$ cat src/rtl/alu_op_sequencer_if.sv
// Command/datapath bundle between a command source and alu_op_sequencer.
// master: issues commands and returns ALU results/flags.
// slave : the sequencer; drives register-file addresses, ALU strobes and
//         completion status.
interface alu_op_sequencer_if #(
    parameter int unsigned FIFO_DEPTH = 4,
    parameter int unsigned ADDR_W     = 5,
    parameter int unsigned OP_W       = 4,
    parameter int unsigned DATA_W     = 32
);
    localparam int unsigned CNT_W = $clog2(FIFO_DEPTH) + 1;

    // command handshake
    logic              cmd_valid;
    logic              cmd_ready;
    logic [ADDR_W-1:0] cmd_ra;
    logic [ADDR_W-1:0] cmd_rb;
    logic [ADDR_W-1:0] cmd_rd;
    logic [OP_W-1:0]   cmd_op;

    // datapath control
    logic [ADDR_W-1:0] r_addr_a;
    logic [ADDR_W-1:0] r_addr_b;
    logic [ADDR_W-1:0] w_addr;
    logic [OP_W-1:0]   alu_op;
    logic              alu_en;
    logic              w_en;
    logic [DATA_W-1:0] res_in;
    logic [3:0]        flags_in;

    // completion and status
    logic              done;
    logic [DATA_W-1:0] done_res;
    logic [3:0]        done_flags;
    logic              busy;
    logic [CNT_W-1:0]  fifo_count;

    modport master (
        output cmd_valid, cmd_ra, cmd_rb, cmd_rd, cmd_op, res_in, flags_in,
        input  cmd_ready, r_addr_a, r_addr_b, w_addr, alu_op, alu_en, w_en,
               done, done_res, done_flags, busy, fifo_count
    );

    modport slave (
        input  cmd_valid, cmd_ra, cmd_rb, cmd_rd, cmd_op, res_in, flags_in,
        output cmd_ready, r_addr_a, r_addr_b, w_addr, alu_op, alu_en, w_en,
               done, done_res, done_flags, busy, fifo_count
    );
endinterface

$ cat src/rtl/alu_op_sequencer.sv
// Sequences the register-file + ALU datapath one queued operation at a time:
// READ (addresses/opcode presented), EXEC (alu_en), WB (w_en unless rd==0),
// followed by a one-cycle done pulse carrying the captured result and flags.
// Ports: clk, rst (async, active-high), bus (alu_op_sequencer_if.slave).
module alu_op_sequencer #(
    parameter int unsigned FIFO_DEPTH = 4,
    parameter int unsigned ADDR_W     = 5,
    parameter int unsigned OP_W       = 4,
    parameter int unsigned DATA_W     = 32
) (
    input  logic                clk,
    input  logic                rst,
    alu_op_sequencer_if.slave   bus
);
    localparam int unsigned PTR_W = $clog2(FIFO_DEPTH);
    localparam int unsigned CNT_W = PTR_W + 1;

    typedef struct packed {
        logic [ADDR_W-1:0] ra;
        logic [ADDR_W-1:0] rb;
        logic [ADDR_W-1:0] rd;
        logic [OP_W-1:0]   op;
    } cmd_t;

    typedef enum logic [1:0] {IDLE, READ, EXEC, WB} state_t;

    state_t            state_q, state_d;
    cmd_t              fifo_mem [FIFO_DEPTH];
    logic [PTR_W-1:0]  wr_ptr_q, rd_ptr_q;
    logic [CNT_W-1:0]  count_q;
    cmd_t              cmd_in;
    cmd_t              cur_q, cur_d;
    logic              alu_en_q, alu_en_d;
    logic              w_en_q, w_en_d;
    logic              done_q, done_d;
    logic [DATA_W-1:0] done_res_q, done_res_d;
    logic [3:0]        done_flags_q, done_flags_d;
    logic              ready;
    logic              fifo_empty;
    logic              push, pop;

    // Ready is a function of occupancy only, so a full FIFO refuses a push
    // even in a cycle where the sequencer pops.
    assign ready      = (count_q < CNT_W'(FIFO_DEPTH));
    assign fifo_empty = (count_q == '0);
    assign push       = bus.cmd_valid && ready;
    assign cmd_in     = '{ra: bus.cmd_ra, rb: bus.cmd_rb, rd: bus.cmd_rd, op: bus.cmd_op};

    // Command storage; contents need no reset, occupancy is tracked by count_q.
    always_ff @(posedge clk) begin
        if (push) begin
            fifo_mem[wr_ptr_q] <= cmd_in;
        end
    end

    // FIFO pointers and occupancy; power-of-two depth lets pointers wrap freely.
    always_ff @(posedge clk or posedge rst) begin
        if (rst) begin
            wr_ptr_q <= '0;
            rd_ptr_q <= '0;
            count_q  <= '0;
        end else begin
            if (push) begin
                wr_ptr_q <= wr_ptr_q + PTR_W'(1);
            end
            if (pop) begin
                rd_ptr_q <= rd_ptr_q + PTR_W'(1);
            end
            case ({push, pop})
                2'b10:   count_q <= count_q + CNT_W'(1);
                2'b01:   count_q <= count_q - CNT_W'(1);
                default: count_q <= count_q;
            endcase
        end
    end

    // State and registered outputs.
    always_ff @(posedge clk or posedge rst) begin
        if (rst) begin
            state_q      <= IDLE;
            cur_q        <= '0;
            alu_en_q     <= 1'b0;
            w_en_q       <= 1'b0;
            done_q       <= 1'b0;
            done_res_q   <= '0;
            done_flags_q <= '0;
        end else begin
            state_q      <= state_d;
            cur_q        <= cur_d;
            alu_en_q     <= alu_en_d;
            w_en_q       <= w_en_d;
            done_q       <= done_d;
            done_res_q   <= done_res_d;
            done_flags_q <= done_flags_d;
        end
    end

    // Next state and next output values; strobes are decoded from the state
    // being entered so they are high exactly while that state is current.
    always_comb begin
        state_d      = state_q;
        pop          = 1'b0;
        cur_d        = cur_q;
        done_d       = 1'b0;
        done_res_d   = done_res_q;
        done_flags_d = done_flags_q;

        case (state_q)
            IDLE: begin
                if (!fifo_empty) begin
                    pop     = 1'b1;
                    state_d = READ;
                end
            end
            READ: state_d = EXEC;
            EXEC: state_d = WB;
            WB: begin
                done_d       = 1'b1;
                done_res_d   = bus.res_in;
                done_flags_d = bus.flags_in;
                // Chain straight into the next op to sustain one op per 3 cycles.
                if (!fifo_empty) begin
                    pop     = 1'b1;
                    state_d = READ;
                end else begin
                    state_d = IDLE;
                end
            end
            default: state_d = IDLE;
        endcase

        if (pop) begin
            cur_d = fifo_mem[rd_ptr_q];
        end
        alu_en_d = (state_d == EXEC);
        // Writes to x0 are suppressed.
        w_en_d   = (state_d == WB) && (cur_q.rd != '0);
    end

    assign bus.cmd_ready  = ready;
    assign bus.fifo_count = count_q;
    assign bus.busy       = (state_q != IDLE) || !fifo_empty;
    assign bus.r_addr_a   = cur_q.ra;
    assign bus.r_addr_b   = cur_q.rb;
    assign bus.w_addr     = cur_q.rd;
    assign bus.alu_op     = cur_q.op;
    assign bus.alu_en     = alu_en_q;
    assign bus.w_en       = w_en_q;
    assign bus.done       = done_q;
    assign bus.done_res   = done_res_q;
    assign bus.done_flags = done_flags_q;
endmodule

$ cat src/flat_wrapper.sv
// flat-port wrapper written by rule: the top's interface ports become plain ports
module alu_op_sequencer_flat 
#(
    parameter int unsigned FIFO_DEPTH = 4,
    parameter int unsigned ADDR_W     = 5,
    parameter int unsigned OP_W       = 4,
    parameter int unsigned DATA_W     = 32
)
  (clk, rst, bus_cmd_valid, bus_cmd_ra, bus_cmd_rb, bus_cmd_rd, bus_cmd_op, bus_res_in, bus_flags_in, bus_cmd_ready, bus_r_addr_a, bus_r_addr_b, bus_w_addr, bus_alu_op, bus_alu_en, bus_w_en, bus_done, bus_done_res, bus_done_flags, bus_busy, bus_fifo_count);
  alu_op_sequencer_if #(.FIFO_DEPTH(FIFO_DEPTH), .ADDR_W(ADDR_W), .OP_W(OP_W), .DATA_W(DATA_W)) bus_i ();
  input  logic clk;
  input  logic rst;
  input wire logic [$bits(bus_i.cmd_valid)-1:0] bus_cmd_valid;
  input wire logic [$bits(bus_i.cmd_ra)-1:0] bus_cmd_ra;
  input wire logic [$bits(bus_i.cmd_rb)-1:0] bus_cmd_rb;
  input wire logic [$bits(bus_i.cmd_rd)-1:0] bus_cmd_rd;
  input wire logic [$bits(bus_i.cmd_op)-1:0] bus_cmd_op;
  input wire logic [$bits(bus_i.res_in)-1:0] bus_res_in;
  input wire logic [$bits(bus_i.flags_in)-1:0] bus_flags_in;
  output wire logic [$bits(bus_i.cmd_ready)-1:0] bus_cmd_ready;
  output wire logic [$bits(bus_i.r_addr_a)-1:0] bus_r_addr_a;
  output wire logic [$bits(bus_i.r_addr_b)-1:0] bus_r_addr_b;
  output wire logic [$bits(bus_i.w_addr)-1:0] bus_w_addr;
  output wire logic [$bits(bus_i.alu_op)-1:0] bus_alu_op;
  output wire logic [$bits(bus_i.alu_en)-1:0] bus_alu_en;
  output wire logic [$bits(bus_i.w_en)-1:0] bus_w_en;
  output wire logic [$bits(bus_i.done)-1:0] bus_done;
  output wire logic [$bits(bus_i.done_res)-1:0] bus_done_res;
  output wire logic [$bits(bus_i.done_flags)-1:0] bus_done_flags;
  output wire logic [$bits(bus_i.busy)-1:0] bus_busy;
  output wire logic [$bits(bus_i.fifo_count)-1:0] bus_fifo_count;
  assign bus_i.cmd_valid = bus_cmd_valid;
  assign bus_i.cmd_ra = bus_cmd_ra;
  assign bus_i.cmd_rb = bus_cmd_rb;
  assign bus_i.cmd_rd = bus_cmd_rd;
  assign bus_i.cmd_op = bus_cmd_op;
  assign bus_i.res_in = bus_res_in;
  assign bus_i.flags_in = bus_flags_in;
  assign bus_cmd_ready = bus_i.cmd_ready;
  assign bus_r_addr_a = bus_i.r_addr_a;
  assign bus_r_addr_b = bus_i.r_addr_b;
  assign bus_w_addr = bus_i.w_addr;
  assign bus_alu_op = bus_i.alu_op;
  assign bus_alu_en = bus_i.alu_en;
  assign bus_w_en = bus_i.w_en;
  assign bus_done = bus_i.done;
  assign bus_done_res = bus_i.done_res;
  assign bus_done_flags = bus_i.done_flags;
  assign bus_busy = bus_i.busy;
  assign bus_fifo_count = bus_i.fifo_count;
  alu_op_sequencer #(.FIFO_DEPTH(FIFO_DEPTH), .ADDR_W(ADDR_W), .OP_W(OP_W), .DATA_W(DATA_W)) u_core (.clk(clk), .rst(rst), .bus(bus_i));
endmodule
$ cat config.mk
export PLATFORM = asap7
export DESIGN_NAME = alu_op_sequencer_flat
export DESIGN_NICKNAME = d
export VERILOG_FILES = /design/src/rtl/alu_op_sequencer_if.sv /design/src/rtl/alu_op_sequencer.sv /design/src/flat_wrapper.sv
export SDC_FILE = /design/constraint.sdc
export NUM_CORES = 1
export LEC_CHECK = 0
export ABC_CLOCK_PERIOD_IN_PS = 340
export BUFFER_PORTS_ARGS = -buffer_cell BUFx2_ASAP7_75t_R
export CORE_AREA = 1 1 19.8 15.3
export CORNER = BC
export DETAILED_ROUTE_END_ITERATION = 12
export DIE_AREA = 0 0 20.8 16.3
export GPL_ROUTABILITY_DRIVEN = 0
export PLACE_DENSITY_LB_ADDON = 0.05
export SYNTH_ARGS = -nofsm -noshare
export SYNTH_HDL_FRONTEND = slang
export SYNTH_SLANG_ARGS = --single-unit
export TNS_END_PERCENT = 30
$ cat constraint.sdc
# times in ps, capacitances in fF
create_clock -name clk -period 340 [get_ports clk]
set_input_delay 34 -clock clk [delete_from_list [all_inputs] [get_ports clk]]
set_output_delay 34 -clock clk [all_outputs]
set_load 3 [all_outputs]
==> insert_results.sql, run 1 <==
INSERT INTO impl_metrics (metric_group, metric, value, unit) VALUES
('setup_path', 'worst_path_largest_cell_delay', '46', 'ps'),
('clocking', 'max-clock-path-buffers', '2', ''),
('clocking', 'h-tree-depth', '4', ''),
('clocking', 'cts_tree', 'built', ''),
('global_routing', 'gr_m2_demand_resource', '0.176', ''),
('sta', 'skew', '3.33', 'ps'),
('hold_path', 'hold_start', 'bus_cmd_op[0]', ''),
('clocking', 'clockRootBuffer', 'BUFx4_ASAP7_75t_R', ''),
('hold_path', 'hold_path_end', 'u_core.fifo_mem[0][0]$_DFFE_PP_', ''),
('setup_path', 'crit_required', '306', 'ps'),
('pwr', 'p_leak', '0.0629', 'µW'),
('sta', 'grt_setup_unrepaired', 'no', ''),
('detailed_routing', 'remaining_drc_errors', '0', ''),
('logic_synthesis', 'synthDominantCellAreaShare', '0.279', ''),
('sta', 'max_slew_vio_count', '0', ''),
('detailed_routing', 'dr.first_iter.drc_count', '133', ''),
('detailed_routing', 'routed_wire_length_per_instance', '1.94', 'µm'),
('logic_synthesis', 'fraction_of_the_yosys_area_taken_by_sequential_cells', '0.522', ''),
('cells_and_area', 'layout-area-overhead-vs-synth', '26.2', '%'),
('cells_and_area', 'final_cells', '1036', ''),
('global_routing', 'pin_count_of_the_biggest_net_entering_global_routing', '68', ''),
('logic_synthesis', 'yosys_warnings', '1', ''),
('sta', 'final_hold_viol_count', '0', ''),
('placement', 'dp_hpwl', '1290', 'µm'),
('clocking', 'cts_inserted_buffers', '17', ''),
('global_routing', 'grt.m4_usage', '0.0235', ''),
('setup_path', 'path_buf_inv', '3', ''),
('setup_path', 'crit-reg2reg-capture', 'u_core.fifo_mem[3][12]$_DFFE_PP_', ''),
('setup_path', 'r2r-start', 'u_core.bus.fifo_count[2]$_DFFE_PP0P_', ''),
('setup_path', 'cpLargestDelayFamily', 'buffers and inverters', ''),
('sta', 'final.min_clock_period', '238', 'ps'),
('detailed_routing', 'drt_wl_total', '2010', 'µm'),
('global_routing', 'via_count_of_the_first_global_routing_pass', '6323', ''),
('setup_path', 'ff2ff_setup_slack', '104', 'ps'),
('setup_path', 'cp_endpoint_kind', 'output pin', ''),
('outcome', 'run_status', 'complete, no violations', ''),
('setup_path', 'crit_path_max_fanout', '39', ''),
('sta', 'timing.fmax', '4.21', 'GHz'),
('sta', 'setup_total_negative_slack', '0', 'ps'),
('setup_path', 'critical-path-slowest-cell', 'DFFASRHQNx1_ASAP7_75t_R', ''),
('clocking', 'clk_transition_reported_paths', '11', 'ps'),
('logic_synthesis', 'netlist_top_cells_area', 'DFFASRHQNx1_ASAP7_75t_R, DFFHQNx1_ASAP7_75t_R, OA21x2_ASAP7_75t_R, NAND2x1_ASAP7_75t_R, OR3x1_ASAP7_75t_R', ''),
('placement', 'place.detailed.instances', '925', ''),
('setup_path', 'worstPathCellList', 'BUFx3 > AND3x1 > INVx1 > BUFx2', ''),
('cells_and_area', 'finalNetCount', '977', ''),
('detailed_routing', 'drt-pass1-iter-count', '4', ''),
('setup_path', 'worst-setup-path-type', 'flop to output pin', ''),
('setup_path', 'crit_path_start_kind', 'flop', ''),
('cells_and_area', 'register_area', '47.6', 'µm²'),
('setup_path', 'critical_path_data_arrival_time', '204', 'ps'),
('clocking', 'post-cts-setup-buffers', '0', ''),
('logic_synthesis', 'syn_avg_cell_area', '0.137', 'µm²'),
('die', 'core', '263', 'µm²'),
('cells_and_area', 'most-common-layout-cells', 'BUFx2_ASAP7_75t_R, INVx1_ASAP7_75t_R, DFFHQNx1_ASAP7_75t_R', ''),
('cells_and_area', 'final.fill_count', '1336', ''),
('logic_synthesis', 'syn-cell-area', '91.1', 'µm²'),
('pwr', 'vdd_ir_drop_max', '0.00885', 'V'),
('logic_synthesis', 'synthDistinctLibCells', '24', ''),
('global_routing', 'grt.overflow.total', '0', ''),
('die', 'die_h', '16.3', 'µm'),
('cells_and_area', 'final_common_cell', 'BUFx2_ASAP7_75t_R', ''),
('logic_synthesis', 'synth-seq-cells', '143', ''),
('setup_path', 'reg2reg_depth', '5', ''),
('placement', 'placement.io_buffers', '120', ''),
('detailed_routing', 'postRouteAntennaNets', '0', ''),
('job', 'cap_viol_max_count', '0', ''),
('die', 'die-area', '339', 'µm²'),
('global_routing', 'grt_first_pass_wirelength', '3170', 'µm'),
('cells_and_area', 'antenna_cells', '0', ''),
('sta', 'finalCritPeriodShare', '0.699', ''),
('detailed_routing', 'routed_via_density', '6.34', '');
==> through the flow <==
step | utilization | setup WS, ps | hold WS (ps) | area (µm²) | power, µW
floorplan | - | 142 | 37.6 | 94.0 | 2960
global placement | 0.394 | 109 | 44.4 | 104 | 3240
detailed placement | 0.394 | 106 | 44.3 | 104 | 3250
CTS | 0.435 | 99.1 | 0.0260 | 114 | 3960
global route | 0.437 | 92.9 | 0.134 | 115 | 4080
finish | 0.437 | 102 | 2.64 | 115 | 3930
==> cell families after synthesis <==
kind of cell               synth area share
adders and majority gates           0.00144
xor gates and xnor gates             0.0107
and+or+nand+nor                       0.184
buffers and inverters                0.0879
DFF                                   0.522
other                              0.000480
AOI/OAI and AO/OA                     0.193
==> tightest hold or removal path, cell delays in order <==
cell	delay, ps
BUFx2_ASAP7_75t_R	10
BUFx2_ASAP7_75t_R	15
AO21x1_ASAP7_75t_R	15
==> worst max path at each step <==
stage / from / to / slack [ps] / cells past startpoint
floorplan: u_core.bus.fifo_count[2]$_DFFE_PP0P_ / u_core.fifo_mem[3][10]$_DFFE_PP_ / 142 / 5
global placement: u_core.bus.fifo_count[2]$_DFFE_PP0P_ / u_core.fifo_mem[3][12]$_DFFE_PP_ / 109 / 5
detailed placement: u_core.bus.fifo_count[2]$_DFFE_PP0P_ / u_core.fifo_mem[3][16]$_DFFE_PP_ / 106 / 5
CTS: u_core.state_q[0]$_DFF_PP0_ / bus_busy / 99 / 4
global route: u_core.state_q[1]$_DFF_PP0_ / bus_busy / 93 / 4
finish: u_core.state_q[1]$_DFF_PP0_ / bus_busy / 102 / 4
==> Yosys cell counts <==
cell and number:
NOR2x1_ASAP7_75t_R 40, OA211x2_ASAP7_75t_R 40, OR2x2_ASAP7_75t_R 2, BUFx3_ASAP7_75t_R 4, AND3x1_ASAP7_75t_R 3, BUFx6f_ASAP7_75t_R 2, AND2x2_ASAP7_75t_R 20, OAI21x1_ASAP7_75t_R 1
INVx4_ASAP7_75t_R 1, NAND2x1_ASAP7_75t_R 61, AO21x1_ASAP7_75t_R 58, OR4x1_ASAP7_75t_R 1, AO21x2_ASAP7_75t_R 1, INVx1_ASAP7_75t_R 108, TIEHIx1_ASAP7_75t_R 1, DFFHQNx1_ASAP7_75t_R 76
MAJx2_ASAP7_75t_R 1, OR3x1_ASAP7_75t_R 61, AND4x1_ASAP7_75t_R 3, BUFx2_ASAP7_75t_R 35, XNOR2x1_ASAP7_75t_R 1, DFFASRHQNx1_ASAP7_75t_R 67, XNOR2x2_ASAP7_75t_R 5, OA21x2_ASAP7_75t_R 75
==> where the power goes <==
part | leakage [µW] | internal (µW) | switching (µW)
logic | 0.0380 | 943 | 894
clock network | 0.00521 | 443 | 247
registers | 0.0197 | 1210 | 193
==> sequential cells by signal (all words and copies together), names as in the netlist <==
signal	count
u_core.fifo_mem	76
u_core.state_q	2
u_core.bus.done_flags	4
u_core.wr_ptr_q	2
u_core.rd_ptr_q	2
u_core.bus.done	1
u_core.bus.alu_en	1
u_core.bus.r_addr_b	5
u_core.bus.w_addr	5
u_core.bus.alu_op	4
u_core.bus.r_addr_a	5
u_core.bus.fifo_count	3
u_core.bus.done_res	32
u_core.bus.w_en	1
==> cell type report <==
type,count,share of cell area
sequential,143,0.414
multi-input combinational,373,0.309
tie,67,0.0255
inverter,109,0.0420
tap,104,0.0264
clock buffer,28,0.0472
timing repair buffer,208,0.135
clock inverter,4,0.00178
==> what timing repair did <==
action                                 in CTS  in global routing
endpoints found under the hold margin     133                 13
hold buffers                               71                  8
resized for setup                           0                  0
==> layer usage <==
metal | routed length [µm] | vias up | part of all wire
M6 | 0 | 0 | 0
M3 | 933 | 288 | 0.46
M7 | 0 | - | 0
M4 | 128 | 91 | 0.064
M2 | 876 | 3606 | 0.44
M5 | 68 | 0 | 0.034
M1 | - | 2585 | -
Power figures use the tool's default switching activity.
==> run 2: changes to the inputs <==
--- a/config.mk
+++ b/config.mk
@@ -5,7 +5,7 @@
 export SDC_FILE = /design/constraint.sdc
 export NUM_CORES = 1
 export LEC_CHECK = 0
-export ABC_CLOCK_PERIOD_IN_PS = 340
+export ABC_CLOCK_PERIOD_IN_PS = 230
 export BUFFER_PORTS_ARGS = -buffer_cell BUFx2_ASAP7_75t_R
 export CORE_AREA = 1 1 19.8 15.3
 export CORNER = BC
==> constraint.sdc (replaced) <==
# times in ps, capacitances in fF
create_clock -name clk -period 230 [get_ports clk]
set_input_delay 23 -clock clk [delete_from_list [all_inputs] [get_ports clk]]
set_output_delay 23 -clock clk [all_outputs]
set_load 3 [all_outputs]
==> run 2 against run 1 <==
  * Via count up 3.3%
  * Sequential power is 47% higher
  * Worst setup slack lost 94 ps
  * First-iteration DRC count rose by 48%
  * Die area stayed put
  * Critical endpoint unchanged
  * Largest power group unchanged
==> insert_results.sql, run 2 (synthesis gave the netlist of run 1 again) <==
INSERT INTO impl_metrics (metric_group, metric, value, unit) VALUES
('outcome', 'run_status', 'complete, no violations', ''),
('hold_path', 'worstHoldPathCells', '3', ''),
('die', 'core', '263', 'µm²'),
('hold_path', 'hold_class', 'primary input to flop', ''),
('sta', 'max_slew_vio_count', '0', ''),
('pwr', 'total_design_power', '5910', 'µW'),
('setup_path', 'path_buf_inv', '2', ''),
('cells_and_area', 'largest_register_ff_count', '76', ''),
('clocking', 'h-tree-depth', '4', ''),
('global_routing', 'via_count_of_the_first_global_routing_pass', '6477', ''),
('hold_path', 'hold_path_end', 'u_core.wr_ptr_q[0]$_DFFE_PP0P_', ''),
('pwr', 'share_clk_of_total_power', '0.174', ''),
('cells_and_area', 'final_cells', '1102', ''),
('detailed_routing', 'highest-signal-layer', 'M5', ''),
('sta', 'grt_setup_unrepaired', 'no', ''),
('setup_path', 'critical-path-slowest-cell', 'DFFASRHQNx1_ASAP7_75t_R', ''),
('die', 'chipWidth', '20.8', 'µm'),
('setup_path', 'worstPathCellList', 'AND3x1 > AND3x1 > INVx1 > BUFx2', ''),
('die', 'placement_rows', '52', ''),
('die', 'initial_utilization', '0.346', ''),
('die', 'die_h', '16.3', 'µm'),
('pwr', 'p_switching', '2050', 'µW'),
('detailed_routing', 'postRouteAntennaNets', '0', ''),
('detailed_routing', 'routed_via_density', '6.16', ''),
('placement', 'dp_hpwl', '1310', 'µm'),
('global_routing', 'pin_count_of_the_biggest_net_entering_global_routing', '41', ''),
('sta', 'skew', '4.09', 'ps'),
('job', 'cap_viol_max_count', '0', ''),
('global_routing', 'grt_first_pass_wirelength', '3210', 'µm'),
('cells_and_area', 'most-common-layout-cells', 'BUFx2_ASAP7_75t_R, INVx1_ASAP7_75t_R, DFFHQNx1_ASAP7_75t_R', ''),
('pwr', 'power.share.switching', '0.347', ''),
('clocking', 'clk_transition_reported_paths', '12', 'ps'),
('setup_path', 'worst_path_largest_cell_delay', '60', 'ps'),
('clocking', 'clockRootBuffer', 'BUFx4_ASAP7_75t_R', ''),
('sta', 'timing.fmax', '4.50', 'GHz'),
('detailed_routing', 'm4_routed_length', '108', 'µm'),
('placement', 'place.detailed.instances', '931', ''),
('setup_path', 'critical_path_data_arrival_time', '199', 'ps'),
('detailed_routing', 'dr_total_vias', '6789', ''),
('sta', 'final_hold_viol_count', '0', ''),
('die', 'die-area', '339', 'µm²'),
('pwr', 'cellPowerDensity', '49100', 'mW/mm²'),
('pwr', 'vdd_ir_drop_max', '0.0130', 'V'),
('detailed_routing', 'dr_wl_m3', '948', 'µm'),
('sta', 'tightest_slew', '104', 'ps'),
('setup_path', 'path_common_cell', 'AND3x1_ASAP7_75t_R', ''),
('setup_path', 'crit_path_max_fanout', '8', ''),
('cells_and_area', 'antenna_cells', '0', ''),
('sta', 'finalCritPeriodShare', '0.965', ''),
('cells_and_area', 'final_common_cell', 'BUFx2_ASAP7_75t_R', ''),
('die', 'floorplan.io_pins', '121', ''),
('setup_path', 'crit-reg2reg-capture', 'u_core.fifo_mem[3][6]$_DFFE_PP_', ''),
('setup_path', 'worst-setup-path-type', 'flop to output pin', ''),
('detailed_routing', 'dr.first_iter.drc_count', '197', ''),
('pwr', 'combinational_fraction_of_design_power', '0.478', ''),
('detailed_routing', 'route.layer.m2.wl', '936', 'µm'),
('global_routing', 'grt_use_total', '0.0755', ''),
('hold_path', 'hold_start', 'bus_cmd_valid', ''),
('clocking', 'tritoncts_num_sinks', '143', ''),
('cells_and_area', 'post_route_cells_drive_above_1_share', '0.453', ''),
('pwr', 'flop_pwr_share', '0.348', ''),
('setup_path', 'reg2reg_depth', '5', ''),
('cells_and_area', 'layout-area-overhead-vs-synth', '32.1', '%'),
('clocking', 'cts_tree', 'built', ''),
('sta', 'finalSetupViolations', '0', ''),
('setup_path', 'cp_endpoint_kind', 'output pin', ''),
('pwr', 'intPower', '3860', 'µW'),
('cells_and_area', 'final_util', '0.457', ''),
('setup_path', 'r2r-start', 'u_core.bus.fifo_count[2]$_DFFE_PP0P_', ''),
('cells_and_area', 'finalNetCount', '1043', ''),
('sta', 'finalHoldWorstSlack', '4.91', 'ps'),
('placement', 'placement.io_buffers', '120', ''),
('sta', 'setup_total_negative_slack', '0', 'ps'),
('clocking', 'cts_inserted_buffers', '17', ''),
('global_routing', 'grt.overflow.total', '0', ''),
('pwr', 'p_leak', '0.0662', 'µW'),
('detailed_routing', 'drt-pass1-iter-count', '2', ''),
('setup_path', 'ff2ff_setup_slack', '30', 'ps'),
('sta', 'final.min_clock_period', '222', 'ps'),
('clocking', 'max-clock-path-buffers', '2', ''),
('setup_path', 'crit_required', '207', 'ps'),
('detailed_routing', 'drt_wl_total', '2070', 'µm'),
('setup_path', 'cpLargestDelayFamily', 'flip-flops', ''),
('cells_and_area', 'max_flop_register', 'u_core.fifo_mem', ''),
('setup_path', 'crit_path_start_kind', 'flop', ''),
('cells_and_area', 'final.fill_count', '1396', ''),
('detailed_routing', 'routed_wire_length_per_instance', '1.87', 'µm'),
('clocking', 'worst_skew_pair.late_latency', '63', 'ps'),
('sta', 'maxSlewHeadroom', '0.675', ''),
('detailed_routing', 'remaining_drc_errors', '0', '');
[run 2: cell count changes in the layout (fill, tap and decap cells not counted), moves of 2 or more]
cell	delta
BUFx2_ASAP7_75t_R	+58
BUFx12_ASAP7_75t_R	-3
BUFx3_ASAP7_75t_R	+3
BUFx6f_ASAP7_75t_R	+3
INVx1_ASAP7_75t_R	-3
INVx3_ASAP7_75t_R	+3
BUFx4f_ASAP7_75t_R	-2
INVx5_ASAP7_75t_R	+2
[run 2: per-layer routing]
layer | vias to the layer above | GRT usage
M5 | 0 | 0.0241
M7 | - | 0
M6 | 0 | 0
M4 | 87 | 0.0240
M3 | 251 | 0.143
M2 | 3735 | 0.180
M1 | 2716 | -
[run 2: worst max path at each step]
stage	startpoint	end	slack, ps	depth (start not counted)
finish	u_core.bus.fifo_count[2]$_DFFE_PP0P_	bus_busy	8	4
global route	u_core.bus.fifo_count[2]$_DFFE_PP0P_	bus_busy	0.5	4
CTS	u_core.state_q[0]$_DFF_PP0_	bus_busy	3	4
detailed placement	u_core.bus.fifo_count[2]$_DFFE_PP0P_	u_core.fifo_mem[3][6]$_DFFE_PP_	35	5
global placement	u_core.bus.fifo_count[2]$_DFFE_PP0P_	u_core.fifo_mem[3][6]$_DFFE_PP_	38	5
floorplan	u_core.bus.fifo_count[2]$_DFFE_PP0P_	u_core.fifo_mem[3][10]$_DFFE_PP_	32	5
[run 2: worst reg2reg max path: stages (launching register included)]
cell	delay (ps)
DFFASRHQNx1_ASAP7_75t_R	60
NAND2x1_ASAP7_75t_R	27
OR3x1_ASAP7_75t_R	28
BUFx6f_ASAP7_75t_R	23
NAND2x1_ASAP7_75t_R	35
OA21x2_ASAP7_75t_R	18
[run 2: power groups by stage]
stage               sequential [µW]  clock (µW)  combinational, µW
global placement               2080           0               2740
detailed placement             2080           0               2750
global route                   2080        1070               2960
CTS                            2060        1040               2840
floorplan                      2060           0               2310
finish                         2060        1030               2820
[run 2: final cells by class]
type | count | area (µm²) | area share
Sequential cell | 143 | 47.6 | 0.395
Multi-Input combinational cell | 373 | 35.5 | 0.295
Timing Repair Buffer | 274 | 20.6 | 0.171
Inverter | 109 | 4.83 | 0.0401
Clock buffer | 22 | 4.78 | 0.0398
Tap cell | 104 | 3.03 | 0.0252
Tie cell | 67 | 2.93 | 0.0244
Clock inverter | 10 | 1.08 | 0.00897
[run 2: repair_timing]
| action | 4_1_cts | 5_1_grt |
|---|---|---|
| hold endpoints to repair | 140 | 1 |
| setup buffers | 0 | 0 |
| resized for setup | 4 | 4 |
| endpoints found under the setup margin | 1 | 1 |
| hold buffers | 138 | 1 |
[run 2: per-stage QoR]
step           worst slack, ps  area, µm²
6_report                  8.01        120
5_1_grt                  0.540        120
4_1_cts                   2.52        120
3_5_place_dp              35.0        104
3_3_place_gp              38.3        104
2_1_floorplan             32.0       94.0
==> run 3: changes to the inputs <==
--- a/config.mk
+++ b/config.mk
@@ -5,7 +5,7 @@
 export SDC_FILE = /design/constraint.sdc
 export NUM_CORES = 1
 export LEC_CHECK = 0
-export ABC_CLOCK_PERIOD_IN_PS = 230
+export ABC_CLOCK_PERIOD_IN_PS = 190
 export BUFFER_PORTS_ARGS = -buffer_cell BUFx2_ASAP7_75t_R
 export CORE_AREA = 1 1 19.8 15.3
 export CORNER = BC
==> constraint.sdc (replaced) <==
# times in ps, capacitances in fF
create_clock -name clk -period 190 [get_ports clk]
set_input_delay 19 -clock clk [delete_from_list [all_inputs] [get_ports clk]]
set_output_delay 19 -clock clk [all_outputs]
set_load 3 [all_outputs]
==> run 3 against run 2 <==
  * The flow now finishes with violations (setup timing)
  * Power is 24% higher
  * Routed wire length is 0.48% lower
  * Register-to-register slack worse by 34 ps
  * Core utilization is 1.2 points higher
  * Clock power is 21% higher
  * Global-route usage hardly changed
  * Count of clock-buffer cells in the layout is 1 lower
  * Largest power group unchanged
  * Highest routed layer unchanged
==> insert_results.sql, run 3 (synthesis gave the netlist of run 1 again) <==
INSERT INTO impl_metrics (metric_group, metric, value, unit) VALUES
('hold_path', 'hold_class', 'primary input to flop', ''),
('pwr', 'p_leak', '0.0692', 'µW'),
('die', 'chipWidth', '20.8', 'µm'),
('sta', 'final.min_clock_period', '202', 'ps'),
('die', 'initial_utilization', '0.346', ''),
('cells_and_area', 'most-common-layout-cells', 'BUFx2_ASAP7_75t_R, INVx1_ASAP7_75t_R, DFFHQNx1_ASAP7_75t_R', ''),
('setup_path', 'crit_path_start_kind', 'flop', ''),
('cells_and_area', 'finalNetCount', '1075', ''),
('cells_and_area', 'post_route_cells_drive_above_1_share', '0.472', ''),
('setup_path', 'ff2ff_setup_slack', '-4', 'ps'),
('placement', 'detailedPlace.worstSlack', '-2.15', 'ps'),
('clocking', 'clockRootBuffer', 'BUFx4_ASAP7_75t_R', ''),
('detailed_routing', 'remaining_drc_errors', '0', ''),
('setup_path', 'worst-setup-path-type', 'flop to output pin', ''),
('detailed_routing', 'routed_wire_length_per_instance', '1.81', 'µm'),
('detailed_routing', 'm4_routed_length', '142', 'µm'),
('sta', 'skew', '3.29', 'ps'),
('pwr', 'vdd_ir_drop_max', '0.0111', 'V'),
('global_routing', 'pin_count_of_the_biggest_net_entering_global_routing', '38', ''),
('sta', 'tightest_slew', '68.0', 'ps'),
('detailed_routing', 'routed_via_density', '6.12', ''),
('global_routing', 'grt.overflow.total', '0', ''),
('detailed_routing', 'drt_wl_total', '2060', 'µm'),
('global_routing', 'grt_use_total', '0.0759', ''),
('setup_path', 'crit_path_max_fanout', '2', ''),
('cells_and_area', 'antenna_cells', '0', ''),
('cells_and_area', 'max_flop_register', 'u_core.fifo_mem', ''),
('detailed_routing', 'drt-pass1-iter-count', '4', ''),
('setup_path', 'crit_required', '171', 'ps'),
('setup_path', 'cp_endpoint_kind', 'output pin', ''),
('cells_and_area', 'final_design_area_no_fill', '123', 'µm²'),
('cells_and_area', 'layout-area-overhead-vs-synth', '35.4', '%'),
('die', 'die_h', '16.3', 'µm'),
('sta', 'timing.fmax', '4.95', 'GHz'),
('outcome', 'violations_in_the_final_reports', 'setup timing', ''),
('sta', 'maxSlewHeadroom', '0.788', ''),
('die', 'die-area', '339', 'µm²'),
('global_routing', 'grt_first_pass_wirelength', '3280', 'µm'),
('sta', 'setup_ws', '-11.9', 'ps'),
('clocking', 'max-clock-path-buffers', '2', ''),
('sta', 'setup_total_negative_slack', '-17.4', 'ps'),
('setup_path', 'critical_path_data_arrival_time', '183', 'ps'),
('pwr', 'cellPowerDensity', '59600', 'mW/mm²'),
('detailed_routing', 'postRouteAntennaNets', '0', ''),
('clocking', 'cts_tree', 'built', ''),
('outcome', 'run_status', 'complete, but fails checks', ''),
('detailed_routing', 'dr_wl_m3', '964', 'µm'),
('placement', 'placedInstanceArea', '106', 'µm²'),
('die', 'core', '263', 'µm²'),
('detailed_routing', 'dr_total_vias', '6942', ''),
('die', 'floorplan.io_pins', '121', ''),
('clocking', 'tritoncts_num_sinks', '143', ''),
('sta', 'max_slew_vio_count', '0', ''),
('cells_and_area', 'largest_register_ff_count', '76', ''),
('die', 'placement_rows', '52', ''),
('sta', 'finalSetupViolations', '4', ''),
('job', 'cap_viol_max_count', '0', ''),
('clocking', 'worst_skew_pair.late_latency', '62', 'ps'),
('clocking', 'h-tree-depth', '4', ''),
('placement', 'placement.io_buffers', '120', ''),
('clocking', 'cts_inserted_buffers', '17', ''),
('sta', 'finalCritPeriodShare', '1.06', ''),
('detailed_routing', 'route.layer.m2.wl', '879', 'µm'),
('clocking', 'clk_transition_reported_paths', '13', 'ps'),
('sta', 'final_hold_viol_count', '0', ''),
('placement', 'dp_hpwl', '1380', 'µm'),
('detailed_routing', 'dr.first_iter.drc_count', '160', ''),
('sta', 'grt_setup_unrepaired', 'yes', ''),
('cells_and_area', 'final_common_cell', 'BUFx2_ASAP7_75t_R', ''),
('global_routing', 'via_count_of_the_first_global_routing_pass', '6851', '');
-- run 3: cell types whose count changed in the layout (fill, tap and decap cells not counted), moves of 2 or more --
cell / previous run / this run
BUFx3_ASAP7_75t_R: 8 / 20
INVx3_ASAP7_75t_R: 4 / 6
BUFx6f_ASAP7_75t_R: 7 / 11
BUFx4_ASAP7_75t_R: 1 / 3
BUFx12_ASAP7_75t_R: 2 / 0
BUFx2_ASAP7_75t_R: 260 / 271
BUFx10_ASAP7_75t_R: 16 / 18
-- run 3: final cells by class --
cell class / instances / area, µm²
sequential: 143 / 47.6
tap: 104 / 3.03
clock buffer: 21 / 4.80
inverter: 109 / 4.83
fill: 1397 / 140
timing repair buffer: 306 / 23.7
multi-input combinational: 373 / 35.6
tie: 67 / 2.93
clock inverter: 11 / 0.919
-- run 3: per-stage QoR --
step                cells  hold WS (ps)  utilization  total power (µW)
floorplan             733          22.6            -              5300
global placement      943          30.2        0.401              5910
detailed placement    943          30.1        0.401              5930
CTS                  1133          5.54        0.468              7390
global route         1134          4.39        0.469              7610
finish               1134          8.18        0.469              7350
-- run 3: worst max-delay path, stage by stage (launching register included) --
cell	delay (ps)
DFFASRHQNx1_ASAP7_75t_R	45
AND3x1_ASAP7_75t_R	22
BUFx3_ASAP7_75t_R	15
AND3x1_ASAP7_75t_R	17
INVx1_ASAP7_75t_R	7
BUFx3_ASAP7_75t_R	15
-- run 3: path summary, 6_finish.rpt --
check                                                      from                                   to  depth (start not counted)
min reg2reg                     u_core.fifo_mem[2][8]$_DFFE_PP_      u_core.fifo_mem[2][8]$_DFFE_PP_                          2
min in group asynchronous                                   rst   u_core.bus.r_addr_a[0]$_DFFE_PP0P_                          6
max                        u_core.bus.fifo_count[2]$_DFFE_PP0P_                             bus_busy                          5
max reg2reg                u_core.bus.fifo_count[2]$_DFFE_PP0P_     u_core.fifo_mem[0][16]$_DFFE_PP_                          7
max in group asynchronous                                   rst  u_core.bus.done_res[13]$_DFFE_PP0P_                          6
min                                               bus_res_in[3]   u_core.bus.done_res[3]$_DFFE_PP0P_                          5
-- run 3: where the power goes --
group	internal, µW	leakage (µW)	switching, µW	total (µW)
Sequential	2160	0.0197	310	2470
Clock	752	0.00533	494	1250
Combinational	1920	0.0442	1710	3630
-- run 3: routing by layer --
layer	share of wire	GRT usage	vias to the layer above
M4	0.069	0.0240	82
M5	0.033	0.0228	0
M2	0.43	0.175	3769
M6	0	0	0
M7	0	0	-
M1	-	-	2780
M3	0.47	0.149	311
-- run 3: repair_timing --
action	in CTS	in global routing
hold buffers	152	0
setup endpoints to repair	25	14
gates cloned	2	0
setup buffers	4	1
pin swaps	1	1
resized for setup	11	4
hold endpoints to repair	139	0
